File: src/rtl/stopwatch_pkg.sv
// Shared stopwatch definitions: FSM state encoding and the counter preset value.
package stopwatch_pkg;

    typedef enum logic [1:0] {
        IDLE  = 2'b00,
        RUN   = 2'b01,
        PAUSE = 2'b10,
        DONE  = 2'b11
    } state_e;

    // Value the down counter reloads to whenever cnt_clr pulses.
    localparam logic [4:0] CNT_PRESET = 5'd30;

endpackage : stopwatch_pkg

File: src/rtl/start_pause_ctrl_if.sv
// Signal bundle between the start/pause controller and its surroundings.
// Level signals only: no handshake, every signal is sampled on each clk edge.
interface start_pause_ctrl_if;

    logic       pb_start;
    logic       cnt_zero;
    logic       count_en;
    logic       cnt_clr;
    logic [1:0] state;
    logic       done_led;

    modport master (
        output pb_start,
        output cnt_zero,
        input  count_en,
        input  cnt_clr,
        input  state,
        input  done_led
    );

    modport slave (
        input  pb_start,
        input  cnt_zero,
        output count_en,
        output cnt_clr,
        output state,
        output done_led
    );

endinterface : start_pause_ctrl_if

File: src/rtl/btn_debounce_onepulse.sv
// Push-button conditioner: 2-flop synchronizer, shift-register debouncer with
// hysteresis, and a registered one-cycle press pulse.
module btn_debounce_onepulse #(
    parameter int DEB_LEN = 4
) (
    input  logic clk,
    input  logic rst,
    input  logic pb_raw,
    output logic pb_deb,
    output logic pb_press
);

    logic [1:0]         sync_q;
    logic [DEB_LEN-1:0] sr_q;
    logic               deb_q;
    logic               deb_dly_q;
    logic               press_q;

    always_ff @(posedge clk or posedge rst) begin
        if (rst) begin
            sync_q    <= '0;
            sr_q      <= '0;
            deb_q     <= 1'b0;
            deb_dly_q <= 1'b0;
            press_q   <= 1'b0;
        end else begin
            sync_q <= {sync_q[0], pb_raw};
            sr_q   <= {sr_q[DEB_LEN-2:0], sync_q[1]};
            // Mixed samples hold the previous level, so short bounces are ignored.
            if (&sr_q) begin
                deb_q <= 1'b1;
            end else if (~|sr_q) begin
                deb_q <= 1'b0;
            end
            deb_dly_q <= deb_q;
            press_q   <= deb_q & ~deb_dly_q;
        end
    end

    assign pb_deb   = deb_q;
    assign pb_press = press_q;

endmodule : btn_debounce_onepulse

File: src/rtl/start_pause_ctrl.sv
// Start/pause control for the 30 s down counter: button conditioning plus a Moore
// IDLE/RUN/PAUSE/DONE FSM. Define START_PAUSE_LONG_PRESS_CLR_EN for long-press abort.
module start_pause_ctrl
    import stopwatch_pkg::*;
#(
    parameter int DEB_LEN    = 4,
    parameter int LONG_PRESS = 200
) (
    input  logic                 clk,
    input  logic                 rst,
    start_pause_ctrl_if.slave    bus
);

    logic   pb_deb;
    logic   pb_press;
    logic   lp_fire;

    state_e state_q, state_d;
    logic   clr_d;
    logic   clr_req_q;
    logic   cnt_clr_q;
    logic   count_en_q;
    logic   done_led_q;

    btn_debounce_onepulse #(
        .DEB_LEN (DEB_LEN)
    ) u_btn (
        .clk      (clk),
        .rst      (rst),
        .pb_raw   (bus.pb_start),
        .pb_deb   (pb_deb),
        .pb_press (pb_press)
    );

`ifdef START_PAUSE_LONG_PRESS_CLR_EN
    localparam int             HW        = $clog2(LONG_PRESS + 1);
    localparam logic [HW-1:0]  HOLD_MAX  = HW'(LONG_PRESS);
    localparam logic [HW-1:0]  HOLD_FIRE = HW'(LONG_PRESS - 1);
    localparam logic [HW-1:0]  HOLD_ONE  = HW'(1);

    logic [HW-1:0] hold_cnt_q;

    // Saturating at LONG_PRESS keeps the fire compare from matching twice per hold.
    always_ff @(posedge clk or posedge rst) begin
        if (rst) begin
            hold_cnt_q <= '0;
        end else if (!pb_deb) begin
            hold_cnt_q <= '0;
        end else if (hold_cnt_q != HOLD_MAX) begin
            hold_cnt_q <= hold_cnt_q + HOLD_ONE;
        end
    end

    assign lp_fire = pb_deb && (hold_cnt_q == HOLD_FIRE);
`else
    logic unused_lp;
    assign unused_lp = pb_deb ^ LONG_PRESS[0];
    assign lp_fire   = 1'b0;
`endif

    always_comb begin
        state_d = state_q;
        clr_d   = 1'b0;
        if (lp_fire) begin
            state_d = IDLE;
            clr_d   = 1'b1;
        end else begin
            case (state_q)
                IDLE:    if (pb_press) state_d = RUN;
                // End of countdown outranks a coincident press.
                RUN: begin
                    if (bus.cnt_zero)  state_d = DONE;
                    else if (pb_press) state_d = PAUSE;
                end
                PAUSE:   if (pb_press) state_d = RUN;
                DONE: begin
                    if (pb_press) begin
                        state_d = IDLE;
                        clr_d   = 1'b1;
                    end
                end
                default: state_d = IDLE;
            endcase
        end
    end

    // Outputs are decoded from the next state so they change on the same edge as state_q.
    always_ff @(posedge clk or posedge rst) begin
        if (rst) begin
            state_q    <= IDLE;
            count_en_q <= 1'b0;
            done_led_q <= 1'b0;
            clr_req_q  <= 1'b0;
            cnt_clr_q  <= 1'b0;
        end else begin
            state_q    <= state_d;
            count_en_q <= (state_d == RUN);
            done_led_q <= (state_d == DONE);
            clr_req_q  <= clr_d;
            cnt_clr_q  <= clr_req_q;
        end
    end

    assign bus.state    = state_q;
    assign bus.count_en = count_en_q;
    assign bus.done_led = done_led_q;
    assign bus.cnt_clr  = cnt_clr_q;

endmodule : start_pause_ctrl

File: src/flat_wrapper.sv
// flat-port wrapper written by rule: the top's interface ports become plain ports
module start_pause_ctrl_flat import stopwatch_pkg::*;
#(
    parameter int DEB_LEN    = 4,
    parameter int LONG_PRESS = 200
)
  (clk, rst, bus_pb_start, bus_cnt_zero, bus_count_en, bus_cnt_clr, bus_state, bus_done_led);
  start_pause_ctrl_if bus_i ();
  input  logic clk;
  input  logic rst;
  input wire logic [$bits(bus_i.pb_start)-1:0] bus_pb_start;
  input wire logic [$bits(bus_i.cnt_zero)-1:0] bus_cnt_zero;
  output wire logic [$bits(bus_i.count_en)-1:0] bus_count_en;
  output wire logic [$bits(bus_i.cnt_clr)-1:0] bus_cnt_clr;
  output wire logic [$bits(bus_i.state)-1:0] bus_state;
  output wire logic [$bits(bus_i.done_led)-1:0] bus_done_led;
  assign bus_i.pb_start = bus_pb_start;
  assign bus_i.cnt_zero = bus_cnt_zero;
  assign bus_count_en = bus_i.count_en;
  assign bus_cnt_clr = bus_i.cnt_clr;
  assign bus_state = bus_i.state;
  assign bus_done_led = bus_i.done_led;
  start_pause_ctrl #(.DEB_LEN(DEB_LEN), .LONG_PRESS(LONG_PRESS)) u_core (.clk(clk), .rst(rst), .bus(bus_i));
endmodule
File: config.mk
export PLATFORM = asap7
export DESIGN_NAME = start_pause_ctrl_flat
export DESIGN_NICKNAME = d
export VERILOG_FILES = /design/src/rtl/stopwatch_pkg.sv /design/src/rtl/start_pause_ctrl_if.sv /design/src/rtl/btn_debounce_onepulse.sv /design/src/rtl/start_pause_ctrl.sv /design/src/flat_wrapper.sv
export SDC_FILE = /design/constraint.sdc
export NUM_CORES = 1
export LEC_CHECK = 0
export ABC_AREA = 1
export BUFFER_PORTS_ARGS = -buffer_cell BUFx2_ASAP7_75t_R
export CAP_MARGIN = 20
export CORE_AREA = 1 1 5.1 5.3
export CORNER = BC
export CTS_BUF_LIST = BUFx8_ASAP7_75t_R
export DETAILED_ROUTE_END_ITERATION = 16
export DIE_AREA = 0 0 6.1 6.3
export PLACE_DENSITY_LB_ADDON = 0.25
export SYNTH_ARGS = -nofsm -noshare
export SYNTH_HDL_FRONTEND = slang
export SYNTH_SLANG_ARGS = --single-unit
File: constraint.sdc
# times in ps, capacitances in fF
create_clock -name clk -period 220 [get_ports clk]
set_input_delay 44 -clock clk [delete_from_list [all_inputs] [get_ports clk]]
set_output_delay 44 -clock clk [all_outputs]
set_load 2 [all_outputs]
=== Yosys cells after proc, flatten, opt, wreduce, memory -nomap -nowiden ===
Index checks and enable logic that the tools add are counted.

* Logic and storage cells: 31
* Output and inout port bits: 5
* Bits in registers: 15
* Input bits: 4

* Reductions and logical operators: 4
* Bitwise logic cells: 2
* Eq/ne operators: 6
* Multiplexer cells: 9

{| class="wikitable"
|+ Operators with widths
! cell !! number
|-
| 2-bit 2-to-1 mux || 4
|-
| 2-bit equality test, second input constant || 3
|-
| 2-bit case mux with 3 select lines || 1
|-
| 2-bit by 1-bit equality test with 1-bit output, second input constant || 2
|-
| 1-bit 2-to-1 mux || 4
|-
| 4-bit AND reduction || 1
|-
| 4-bit OR reduction || 1
|-
| 2-bit logical NOT || 1
|-
| 2-bit inequality test, second input constant || 1
|-
| 2-bit OR reduction || 1
|-
| 1-bit AND || 1
|-
| 1-bit inverter || 1
|}

=== Logic depth before layout (Yosys ltp) ===
Gate-level depths: netlist (run 1).

* Word-level depth: 4
* Mapped depth: 4
* Mapped depth without buffers: 4

=== Hierarchy ===
Synthesis (run 1) repeated with hierarchy kept, for this count alone.

* Cells, all modules: 57
* Area total of the unflattened synthesis: 8.952 um^2

{| class="wikitable"
|+ Modules (own cells, without submodules)
! module !! cells an instance !! sequential area each (um^2) !! times used !! area an instance (um^2)
|-
| btn_debounce_onepulse || 26 || 3.412 || 1 || 4.651
|-
| start_pause_ctrl || 31 || 2.274 || 1 || 4.301
|}

=== Worst setup path before layout (run 1) ===
OpenSTA, ideal clock, no wires.

* Path kind: register to register
* Start point: register u_core.u_btn.press_q (netlist: u_core.u_btn.pb_press)
* End point: register u_core.done_led_q (netlist: u_core.bus.done_led)
* Arrival time: 103.1 ps
* Library setup time: 15.1 ps
* Period minus slack after synthesis: 118.2 ps
* Data required time: 204.9 ps
* Slack: 101.8 ps
* Buffers on the path: 0
* Stages on the path, launching flop included: 5
* Cell sequence: DFFASRHQNx1 -> INVx3 -> NAND2x1 -> OAI21x1 -> NOR2x1

* Cells in the longest elaborated chain, start to end: 4
* Elaborated cells between the ends (all ways): 6
* Those cells by class: 1 x eq/ne; 5 x mux

{| class="wikitable"
|+ RTL lines
! element !! RTL line !! text
|-
| start, declared || btn_debounce_onepulse.sv:17 || <nowiki>logic press_q;</nowiki>
|-
| start signal, assigned || btn_debounce_onepulse.sv:36 || <nowiki>press_q <= deb_q & ~deb_dly_q;</nowiki>
|-
| 2-bit 2-to-1 mux || start_pause_ctrl.sv:73 || <nowiki>else if (pb_press) state_d = PAUSE;</nowiki>
|-
| 2-bit 2-to-1 mux || start_pause_ctrl.sv:72 || <nowiki>if (bus.cnt_zero) state_d = DONE;</nowiki>
|-
| 2-bit case mux with 3 select lines * || start_pause_ctrl.sv:68 || <nowiki>case (state_q)</nowiki>
|-
| 2-bit equality test * || start_pause_ctrl.sv:98 || <nowiki>done_led_q <= (state_d == DONE);</nowiki>
|-
| end signal, assigned || start_pause_ctrl.sv:98 ||
|-
| end, declared || start_pause_ctrl.sv:23 || <nowiki>logic done_led_q;</nowiki>
|}

Mark *: on every way between the ends. The rest lies on a longest branch, timed or not.
A chain may end at the register's enable or synchronous reset.

=== Worst setup path in the final report (run 1) ===
* Start point: register u_core.state_q[1] (netlist: u_core.bus.state[1])
* End point: output bus_state[1]

{| class="wikitable"
|+ RTL lines
! element !! RTL line !! text
|-
| start, declared || start_pause_ctrl.sv:18 || <nowiki>state_e state_q, state_d;</nowiki>
|-
| start signal, assigned || start_pause_ctrl.sv:96 || <nowiki>state_q <= state_d;</nowiki>
|-
| end, declared || flat_wrapper.sv:15 || <nowiki>output wire logic [$bits(bus_i.state)-1:0] bus_state;</nowiki>
|}

No word-level cell between the ends.

==> results of run 1 <==
-- per-layer routing --
metal | vias to the layer above | routed length (microns) | track usage [%]
M2 | 252 | 37 | 7.44
M6 | 0 | 0 | 0
M1 | 184 | - | -
M7 | - | 0 | 0
M4 | 8 | 11 | 2.64
M3 | 17 | 65 | 9.68
M5 | 0 | 5 | 2.83
-- report_power, final --
group / total (W) / switching (W) / internal [W]
Clock: 0.000104 / 0.0000395 / 0.0000644
Combinational: 0.000104 / 0.0000623 / 0.0000415
Sequential: 0.000143 / 0.0000242 / 0.000118
Total: 0.000350 / 0.000126 / 0.000224
-- cell type report --
| cell class | instances | area, sq um | share of cell area (%) |
|---|---|---|---|
| clock inverters | 1 | 0.0875 | 0.776 |
| clock buffers | 3 | 0.525 | 4.66 |
| inverters | 16 | 0.816 | 7.24 |
| well taps | 30 | 0.875 | 7.76 |
| multi-input cells | 21 | 2.04 | 18.1 |
| flip-flops and latches | 15 | 5.69 | 50.5 |
| tie cells | 15 | 0.656 | 5.82 |
| repair buffers | 8 | 0.583 | 5.17 |
-- kinds of logic (layout without fill, tap and decap cells) --
| group | after synthesis | in the layout |
|---|---|---|
| compound gates | 5 | 5 |
| buf+inv | 16 | 28 |
| flops | 15 | 15 |
| other cells | 1 | 15 |
| simple gates | 16 | 16 |
-- Yosys cell counts --
| master | n |
|---|---|
| DFFASRHQNx1 | 15 |
| INVx1 | 13 |
| NAND2x1 | 7 |
| NOR2x1 | 5 |
| OAI21x1 | 4 |
| AND2x2 | 2 |
| INVx4 | 2 |
| AOI21x1 | 1 |
| INVx3 | 1 |
| NOR2x2 | 1 |
| OR3x1 | 1 |
| TIEHIx1 | 1 |
-- registers in the layout, indices dropped and copies added, names as in the netlist --
signal and cells:
u_core.u_btn.sr_q 4, u_core.u_btn.pb_deb 1, u_core.bus.cnt_clr 1, u_core.bus.state 2, u_core.bus.count_en 1, u_core.u_btn.deb_dly_q 1
u_core.u_btn.pb_press 1, u_core.clr_req_q 1, u_core.u_btn.sync_q 2, u_core.bus.done_led 1
-- worst paths after layout --
check	slack, ps	cells after the start	endpoint	start
max in group asynchronous	176	2	u_core.u_btn.sr_q[0]$_DFF_PP0_	rst
min in group asynchronous	29	2	u_core.bus.cnt_clr$_DFF_PP0_	rst
worst min register to register	32	1	u_core.bus.cnt_clr$_DFF_PP0_	u_core.clr_req_q$_DFF_PP0_
worst max-delay path	53	2	bus_state[1]	u_core.bus.state[1]$_DFF_PP0_
worst max register to register	93	4	u_core.bus.done_led$_DFF_PP0_	u_core.u_btn.pb_press$_DFF_PP0_
worst min-delay path	9	1	u_core.u_btn.sync_q[0]$_DFF_PP0_	bus_pb_start
-- through the flow --
step                      util [%]  cells  total power (W)
after floorplan                  -     67         0.000223
after global placement        65.0    105         0.000247
after detailed placement      65.0    105         0.000249
after CTS                     68.7    109         0.000353
after global routing          68.7    109         0.000360
final                         68.7    109         0.000350
-- critical path: stages (launching register included) --
cell and delay [ps]:
DFFASRHQNx1 61, INVx4 12, BUFx2 17
==> metrics.txt, run 1 <==
placer congestion estimate roughly 0.47; Overall Global Routing Usage between 4 and 5%; Mapped Avg Cell Area between 0.15 and 0.2 sq um; setup violators final 0; simple-gate share of the synthesized area between 10% and 20%; Area contributors post-synth DFFASRHQNx1, NAND2x1, INVx1, OAI21x1, NOR2x1; Hold Vio Cnt, Final 0; row count 15; setup_tns 0 ps; Top Ports 9; largest family of logic cells by synthesized area simple AND/OR/NAND/NOR gates; # Post-CTS Setup Buffers 0; f_max 5.98 GHz; post-synthesis cell type count 12; post-synthesis adder-cell area fraction 0%; largest net degree at the start of global routing 16; share of the yosys chip area belonging to registers 66.2%; Mapped Area 8.59 sq um; post-route minimum period approximately 170 ps; run status complete, no violations; Clock Latency Late Sink around 33 ps; Setup CP Type flip-flop to output port; Slew HR between 70% and 80%; Routed WL about 120 microns; drt via density around 4.2; first-pass GRT wire length ~210 microns; hold_buf cts 0; Yosys top cell area share between 60% and 70%; fill count between 80 and 90; Inserted Clock Buffers 3; PD cells 31100 nW/um^2; worst-path maximum fanout 5; Core ar. ~16 sq um; worst vdd rail ir drop approximately 7.6 mV; number of DRC markers in iteration 0 0; die extent in x about 6 microns; TritonCTS clock tree done; cell taking the most area after synthesis DFFASRHQNx1; GRT overflow 0; Clock Pin Slew Worst Setup and Hold Paths around 11 ps; final worst hold slack ~9.5 ps; Worst setup SP type flip-flop; Ys Warns 1; clock root buffer master BUFx8; H-tree depth 1; cts repair resizes 0; clock net sink count 15; share of layout cells above drive strength 1 22.8%; HPWL Detailed 90.5 microns; Worst Tran Pin Value approximately 88 ps; Final Max Slew Viols 0; synthesis-to-layout area growth 31.2%; RSZ-0062 raised after global routing no; Antenna Cells 0; Die Area about 38 sq um; Mapped Cells 53; Max clock buf depth 2; Pre-antenna DRT Iters 1; fin area 11.3 sq um; post-synthesis xor/xnor area fraction 0%; ANT nets after route 0; final worst path period share between 70% and 80%; final critical-path setup slack 52.7 ps; LEAKAGE approximately 4.4 nW; Die H ~6.3 microns; min-delay worst type input pin to flip-flop; commonest non-fill, non-tap cells in the layout DFFASRHQNx1, TIEHIx1, INVx1, BUFx2, NAND2x1; Compound-Gate Fraction of Synth Area a little under 7%; drt drc 0; PortBufs 8; crit path capture type output port; DR WL/cell 1.10 microns; initial core utilization a little over half; Final #Nets 84; routed vias about 460; worst path arrival time 123 ps; max_cap viols 0; Placed Area between 10 and 15 sq um; dpl ws 89.4 ps; Data required, critical path approximately 180 ps; Clock Skew ~1.1 ps; FF+latch count, synth 15; vias in the first global route 507
Note: power is estimated with default switching activity, not from simulation.
==> run 2: changes to the inputs <==
CORE_AREA = default   (was 1 1 5.1 5.3)
CORE_MARGIN = 1   (was default)
CORE_UTILIZATION = 52   (was default)
DIE_AREA = default   (was 0 0 6.1 6.3)
clock period = 140 ps   (was 220 ps; I/O delays follow)
==> metrics.txt, run 2 (same netlist as run 1, synthesis figures left out) <==
run status complete, no violations; Final Max Slew Viols 0; worst vdd rail ir drop ~14 mV; LEAKAGE approximately 4.8 nW; Top Ports 9; synthesis-to-layout area growth 37.0%; max reg flops 4; worst-path maximum fanout 3; Worst Tran Pin Value slightly below 90 ps; die extent in x between 6 and 7 microns; share of layout cells above drive strength 1 between 20 and 30%; worst path arrival time between 100 and 150 ps; slowest library cell on the worst path DFFASRHQNx1; max_cap viols 0; number of DRC markers in iteration 0 1; Antenna Cells 0; crit path capture type output port; drt drc 0; H-tree depth 1; Die Area approximately 37 sq um; post-route minimum period about 140 ps; clock root buffer master BUFx8; Inserted Clock Buffers 3; Worst setup SP type flip-flop; register with the most flip-flops u_core.u_btn.sr_q; initial core utilization around 57%; Final #Nets between 90 and 100; Core ar. approximately 15 sq um; TritonCTS clock tree done; routed vias about 500; Hold Vio Cnt, Final 0; vias in the first global route 484; Final Util 77.9%; f_max roughly 7.3 GHz; final worst path period share a little over nine tenths; Die H between 6 and 7 microns; ANT nets after route 0; drt via density roughly 4.5; setup_tns 0 ps; Design Power 0.000591 W; Setup CP Type flip-flop to output port; Layout Cells excl Fill 114; RSZ-0062 raised after global routing no; CP max stage delay 51 ps; PD cells 50300 nW/um^2; final worst hold slack approximately 6.5 ps; PortBufs 8; DR WL/cell around 1.2 microns; Routed WL approximately 140 microns; Max clock buf depth 2; Pre-antenna DRT Iters 2; Clock Pin Slew Worst Setup and Hold Paths 10 ps; Clock Latency Late Sink approximately 33 ps; largest net degree at the start of global routing 16; row count 14; GRT overflow 0; setup violators final 0; commonest non-fill, non-tap cells in the layout DFFASRHQNx1, TIEHIx1, INVx1, BUFx2, NAND2x1; min-delay worst type input pin to flip-flop; Slew HR roughly 73%; placer congestion estimate around 0.52; HPWL Detailed about 94 microns; crit-path cells INVx4 -> BUFx2; Placed Cells between 100 and 150; first-pass GRT wire length between 200 and 250 microns; Overall Global Routing Usage 5.05%; Data required, critical path between 100 and 150 ps; clock net sink count 15; Clock Skew between 0.9 and 1 ps; setup slack, reg-to-reg about 15 ps
==> run 2: changes by cell type in the layout (fill, tap and decap cells not counted), sizes merged <==
cell	delta
BUF	+7
==> run 2: per-stage QoR <==
step,cell area [sq um],setup WS (ps)
floorplan,9.20,21.8
global placement,10.6,20.2
detailed placement,10.6,17.2
global route,11.8,0.770
CTS,11.4,2.43
finish,11.8,2.77
==> run 2: layer usage <==
| layer | track usage (%) | vias to the layer above | wire (microns) |
|---|---|---|---|
| M4 | 2.27 | 7 | 12 |
| M7 | 0 | - | 0 |
| M5 | 2.82 | 0 | 7 |
| M3 | 10.1 | 30 | 69 |
| M1 | - | 198 | - |
| M6 | 0 | 0 | 0 |
| M2 | 9.67 | 278 | 47 |
==> run 2: repair_timing <==
action,in CTS,in global routing
hold buffers,1,0
resized for setup,0,0
hold endpoints to repair,1,0
endpoints found under the setup margin,2,2
setup buffers,2,4
==> run 2: area by class of cell <==
class / count / area (sq um)
inverter: 16 / 0.816
sequential: 15 / 5.69
clock inverter: 1 / 0.0437
fill: 74 / 3.34
multi-input combinational: 21 / 2.04
timing repair buffer: 15 / 1.18
tie: 15 / 0.656
clock buffer: 3 / 0.525
tap: 28 / 0.816
==> run 2: path summary, 6_finish.rpt <==
path / depth (start not counted) / start / to
max: 2 / u_core.bus.state[1]$_DFF_PP0_ / bus_state[1]
min: 2 / bus_pb_start / u_core.u_btn.sync_q[0]$_DFF_PP0_
max reg2reg: 4 / u_core.bus.state[1]$_DFF_PP0_ / u_core.bus.state[0]$_DFF_PP0_
min reg2reg: 1 / u_core.clr_req_q$_DFF_PP0_ / u_core.bus.cnt_clr$_DFF_PP0_
max in group asynchronous: 2 / rst / u_core.u_btn.pb_press$_DFF_PP0_
min in group asynchronous: 2 / rst / u_core.clr_req_q$_DFF_PP0_
==> run 2: worst max-delay path, delay by kind of cell (launching register included) <==
kind,cells,cell delay [ps]
buf+inv,2,25
flops,1,51
==> run 2: power by group <==
group | internal (W) | switching (W)
registers | 0.000186 | 0.0000283
logic | 0.000104 | 0.000121
clock network | 0.0000985 | 0.0000524
total | 0.000389 | 0.000202
==> run 3: changes to the inputs <==
ABC_AREA = default   (was 1)
CORE_AREA = 1 1 5.1 5.3   (was default)
CORE_MARGIN = default   (was 1)
CORE_UTILIZATION = default   (was 52)
DIE_AREA = 0 0 6.1 6.3   (was default)
==> metrics.txt, run 3 <==
Hold Vio Cnt, Final 0; share of layout cells above drive strength 1 around 34%; post-synthesis xor/xnor area fraction 0%; Routed WL 109 microns; Max clock buf depth 2; HPWL Detailed 79.3 microns; Worst Tran Pin Value slightly below 90 ps; Design Power slightly above 0.0005 W; most frequent cell after synthesis DFFASRHQNx1; Ys Warns 1; Buf/Inv on CP 2; vias in the first global route ~420; f_max slightly above 7 GHz; LEAKAGE around 4.6 nW; crit-path cells INVx2 -> BUFx2; TritonCTS clock tree done; Worst Min Path Start bus_pb_start; drt drc 0; Final Max Slew Viols 0; final worst hold slack roughly 6.3 ps; Data required, critical path roughly 110 ps; max reg flops 4; DR WL/cell just over 1 microns; initial core utilization between 40% and 50%; Mapped Area roughly 8.1 sq um; Clock Pin Slew Worst Setup and Hold Paths around 9.5 ps; cell taking the most area after synthesis DFFASRHQNx1; Layout Cells excl Fill between 100 and 150; final worst path period share a little over nine tenths; placer congestion estimate roughly 0.53; Setup CP Type flip-flop to output port; delay-heaviest family, CP flip-flops; post-synthesis cell type count 18; routed vias roughly 460; crit path capture type output port; Yosys top cell area share ~70%; fill count about 80; post-synthesis adder-cell area fraction 0%; PD cells roughly 46000 nW/um^2; die extent in x around 6.1 microns; largest family of logic cells by synthesized area buffers and inverters; Area contributors post-synth DFFASRHQNx1, INVx1, AND2x2, OAI21x1, AO21x1; async set-reset flop share out of synthesis 100%; GRT overflow 0; Overall Global Routing Usage under 10%; number of DRC markers in iteration 0 2; simple-gate share of the synthesized area ~10%; Die Area roughly 38 sq um; run status complete, no violations; H-tree depth 1; Mapped Cells 48; CP Launch Point u_core.bus.state[1]$_DFF_PP0_; FF+latch area roughly 5.7 sq um; worst path arrival time between 100 and 150 ps; clock root buffer master BUFx8; post-route minimum period about 140 ps; Synth top cells by count DFFASRHQNx1, INVx1, AND2x2; setup violators final 0; Worst setup SP type flip-flop; PortBufs 8; CP max stage delay 47 ps; slowest library cell on the worst path DFFASRHQNx1; worst vdd rail ir drop around 9 mV; Compound-Gate Fraction of Synth Area 8.99%; Die H ~6.3 microns; Placed Cells slightly below 100; worst-path maximum fanout 4; share of the yosys chip area belonging to registers approximately 70%; Slew HR between 70% and 80%; ANT nets after route 0; Mapped Avg Cell Area 0.169 sq um; multi-input combinational cell area around 1.5 sq um; Antenna Cells 0; row count 15; Inserted Clock Buffers 3; Final Util roughly two thirds; drt via density about 4.3; synthesis-to-layout area growth 36.5%; max_cap viols 0; first-pass GRT wire length roughly 180 microns; RSZ-0062 raised after global routing yes; Clock Latency Late Sink 33 ps; Core ar. approximately 16 sq um; Critical R2R Launch u_core.bus.state[0]$_DFF_PP0_; ys flop type DFFASRHQNx1; Top Ports 9; Final #Nets slightly above 80; clock net sink count 15; Pre-antenna DRT Iters 2; min-delay worst type input pin to flip-flop; commonest non-fill, non-tap cells in the layout DFFASRHQNx1, TIEHIx1, INVx1, BUFx2; Clock Skew about 0.65 ps; register with the most flip-flops u_core.u_btn.sr_q; largest net degree at the start of global routing 16; FF+latch count, synth 15
run 3: cell types whose count changed after synthesis, moves of 2 or more:
cell	before	now
NAND2x1	7	1
NOR2x1	5	0
AO21x1	0	2
INVx2	0	2
INVx4	2	0
OAI21x1	4	2
run 3: metrics by stage:
step / cell area, sq um / worst slack, ps / setup TNS (ps)
4_1_cts: 10.9 / 1.43 / 0
2_1_floorplan: 8.72 / 23.9 / 0
3_3_place_gp: 10.1 / 24.6 / 0
3_5_place_dp: 10.1 / 23.0 / 0
5_1_grt: 11.1 / -0.117 / -0.117
6_report: 11.1 / 2.37 / 0
run 3: worst paths after layout:
| path | end | slack (ps) | cells after the start |
|---|---|---|---|
| setup / recovery | bus_state[1] | 2 | 2 |
| hold / removal | u_core.u_btn.sync_q[0]$_DFF_PP0_ | 6 | 2 |
| setup reg to reg | u_core.bus.count_en$_DFF_PP0_ | 15 | 3 |
| hold reg to reg | u_core.bus.cnt_clr$_DFF_PP0_ | 32 | 1 |
| max in group asynchronous | u_core.u_btn.sr_q[2]$_DFF_PP0_ | 111 | 2 |
| min in group asynchronous | u_core.bus.count_en$_DFF_PP0_ | 14 | 2 |
run 3: where the power goes:
part           leakage (nW)  switching (W)  internal, W  total, W
combinational          2.38      0.0000716    0.0000888  0.000160
clock                 0.473      0.0000512    0.0000985  0.000150
sequential             1.75      0.0000223     0.000172  0.000195
run 3: final cells by class:
class / count / share of cell area, %
flip-flops and latches: 15 / 51.4
multi-input cells: 16 / 14.0
repair buffers: 12 / 8.96
well taps: 30 / 7.91
inverters: 15 / 6.72
tie cells: 15 / 5.93
clock buffers: 3 / 4.74
clock inverters: 1 / 0.395
run 3: timing repair:
action | in CTS | in global routing
hold endpoints to repair | 1 | 0
resized for setup | 0 | 3
setup buffers | 2 | 1
hold buffers | 1 | 0
endpoints found under the setup margin | 2 | 1
run 3: logic make-up (layout without fill, tap and decap cells):
group | Yosys count | after routing
other cells | 1 | 15
flops | 15 | 15
compound gates | 7 | 7
simple gates | 9 | 9
buf+inv | 16 | 31
run 3: layer usage:
metal	up-vias	GRT usage [%]	wire length, microns
M1	182	-	-
M2	241	7.38	38
M3	29	7.49	55
M4	5	2.52	13
M5	0	1.41	1
M6	0	0	0
M7	-	0	0
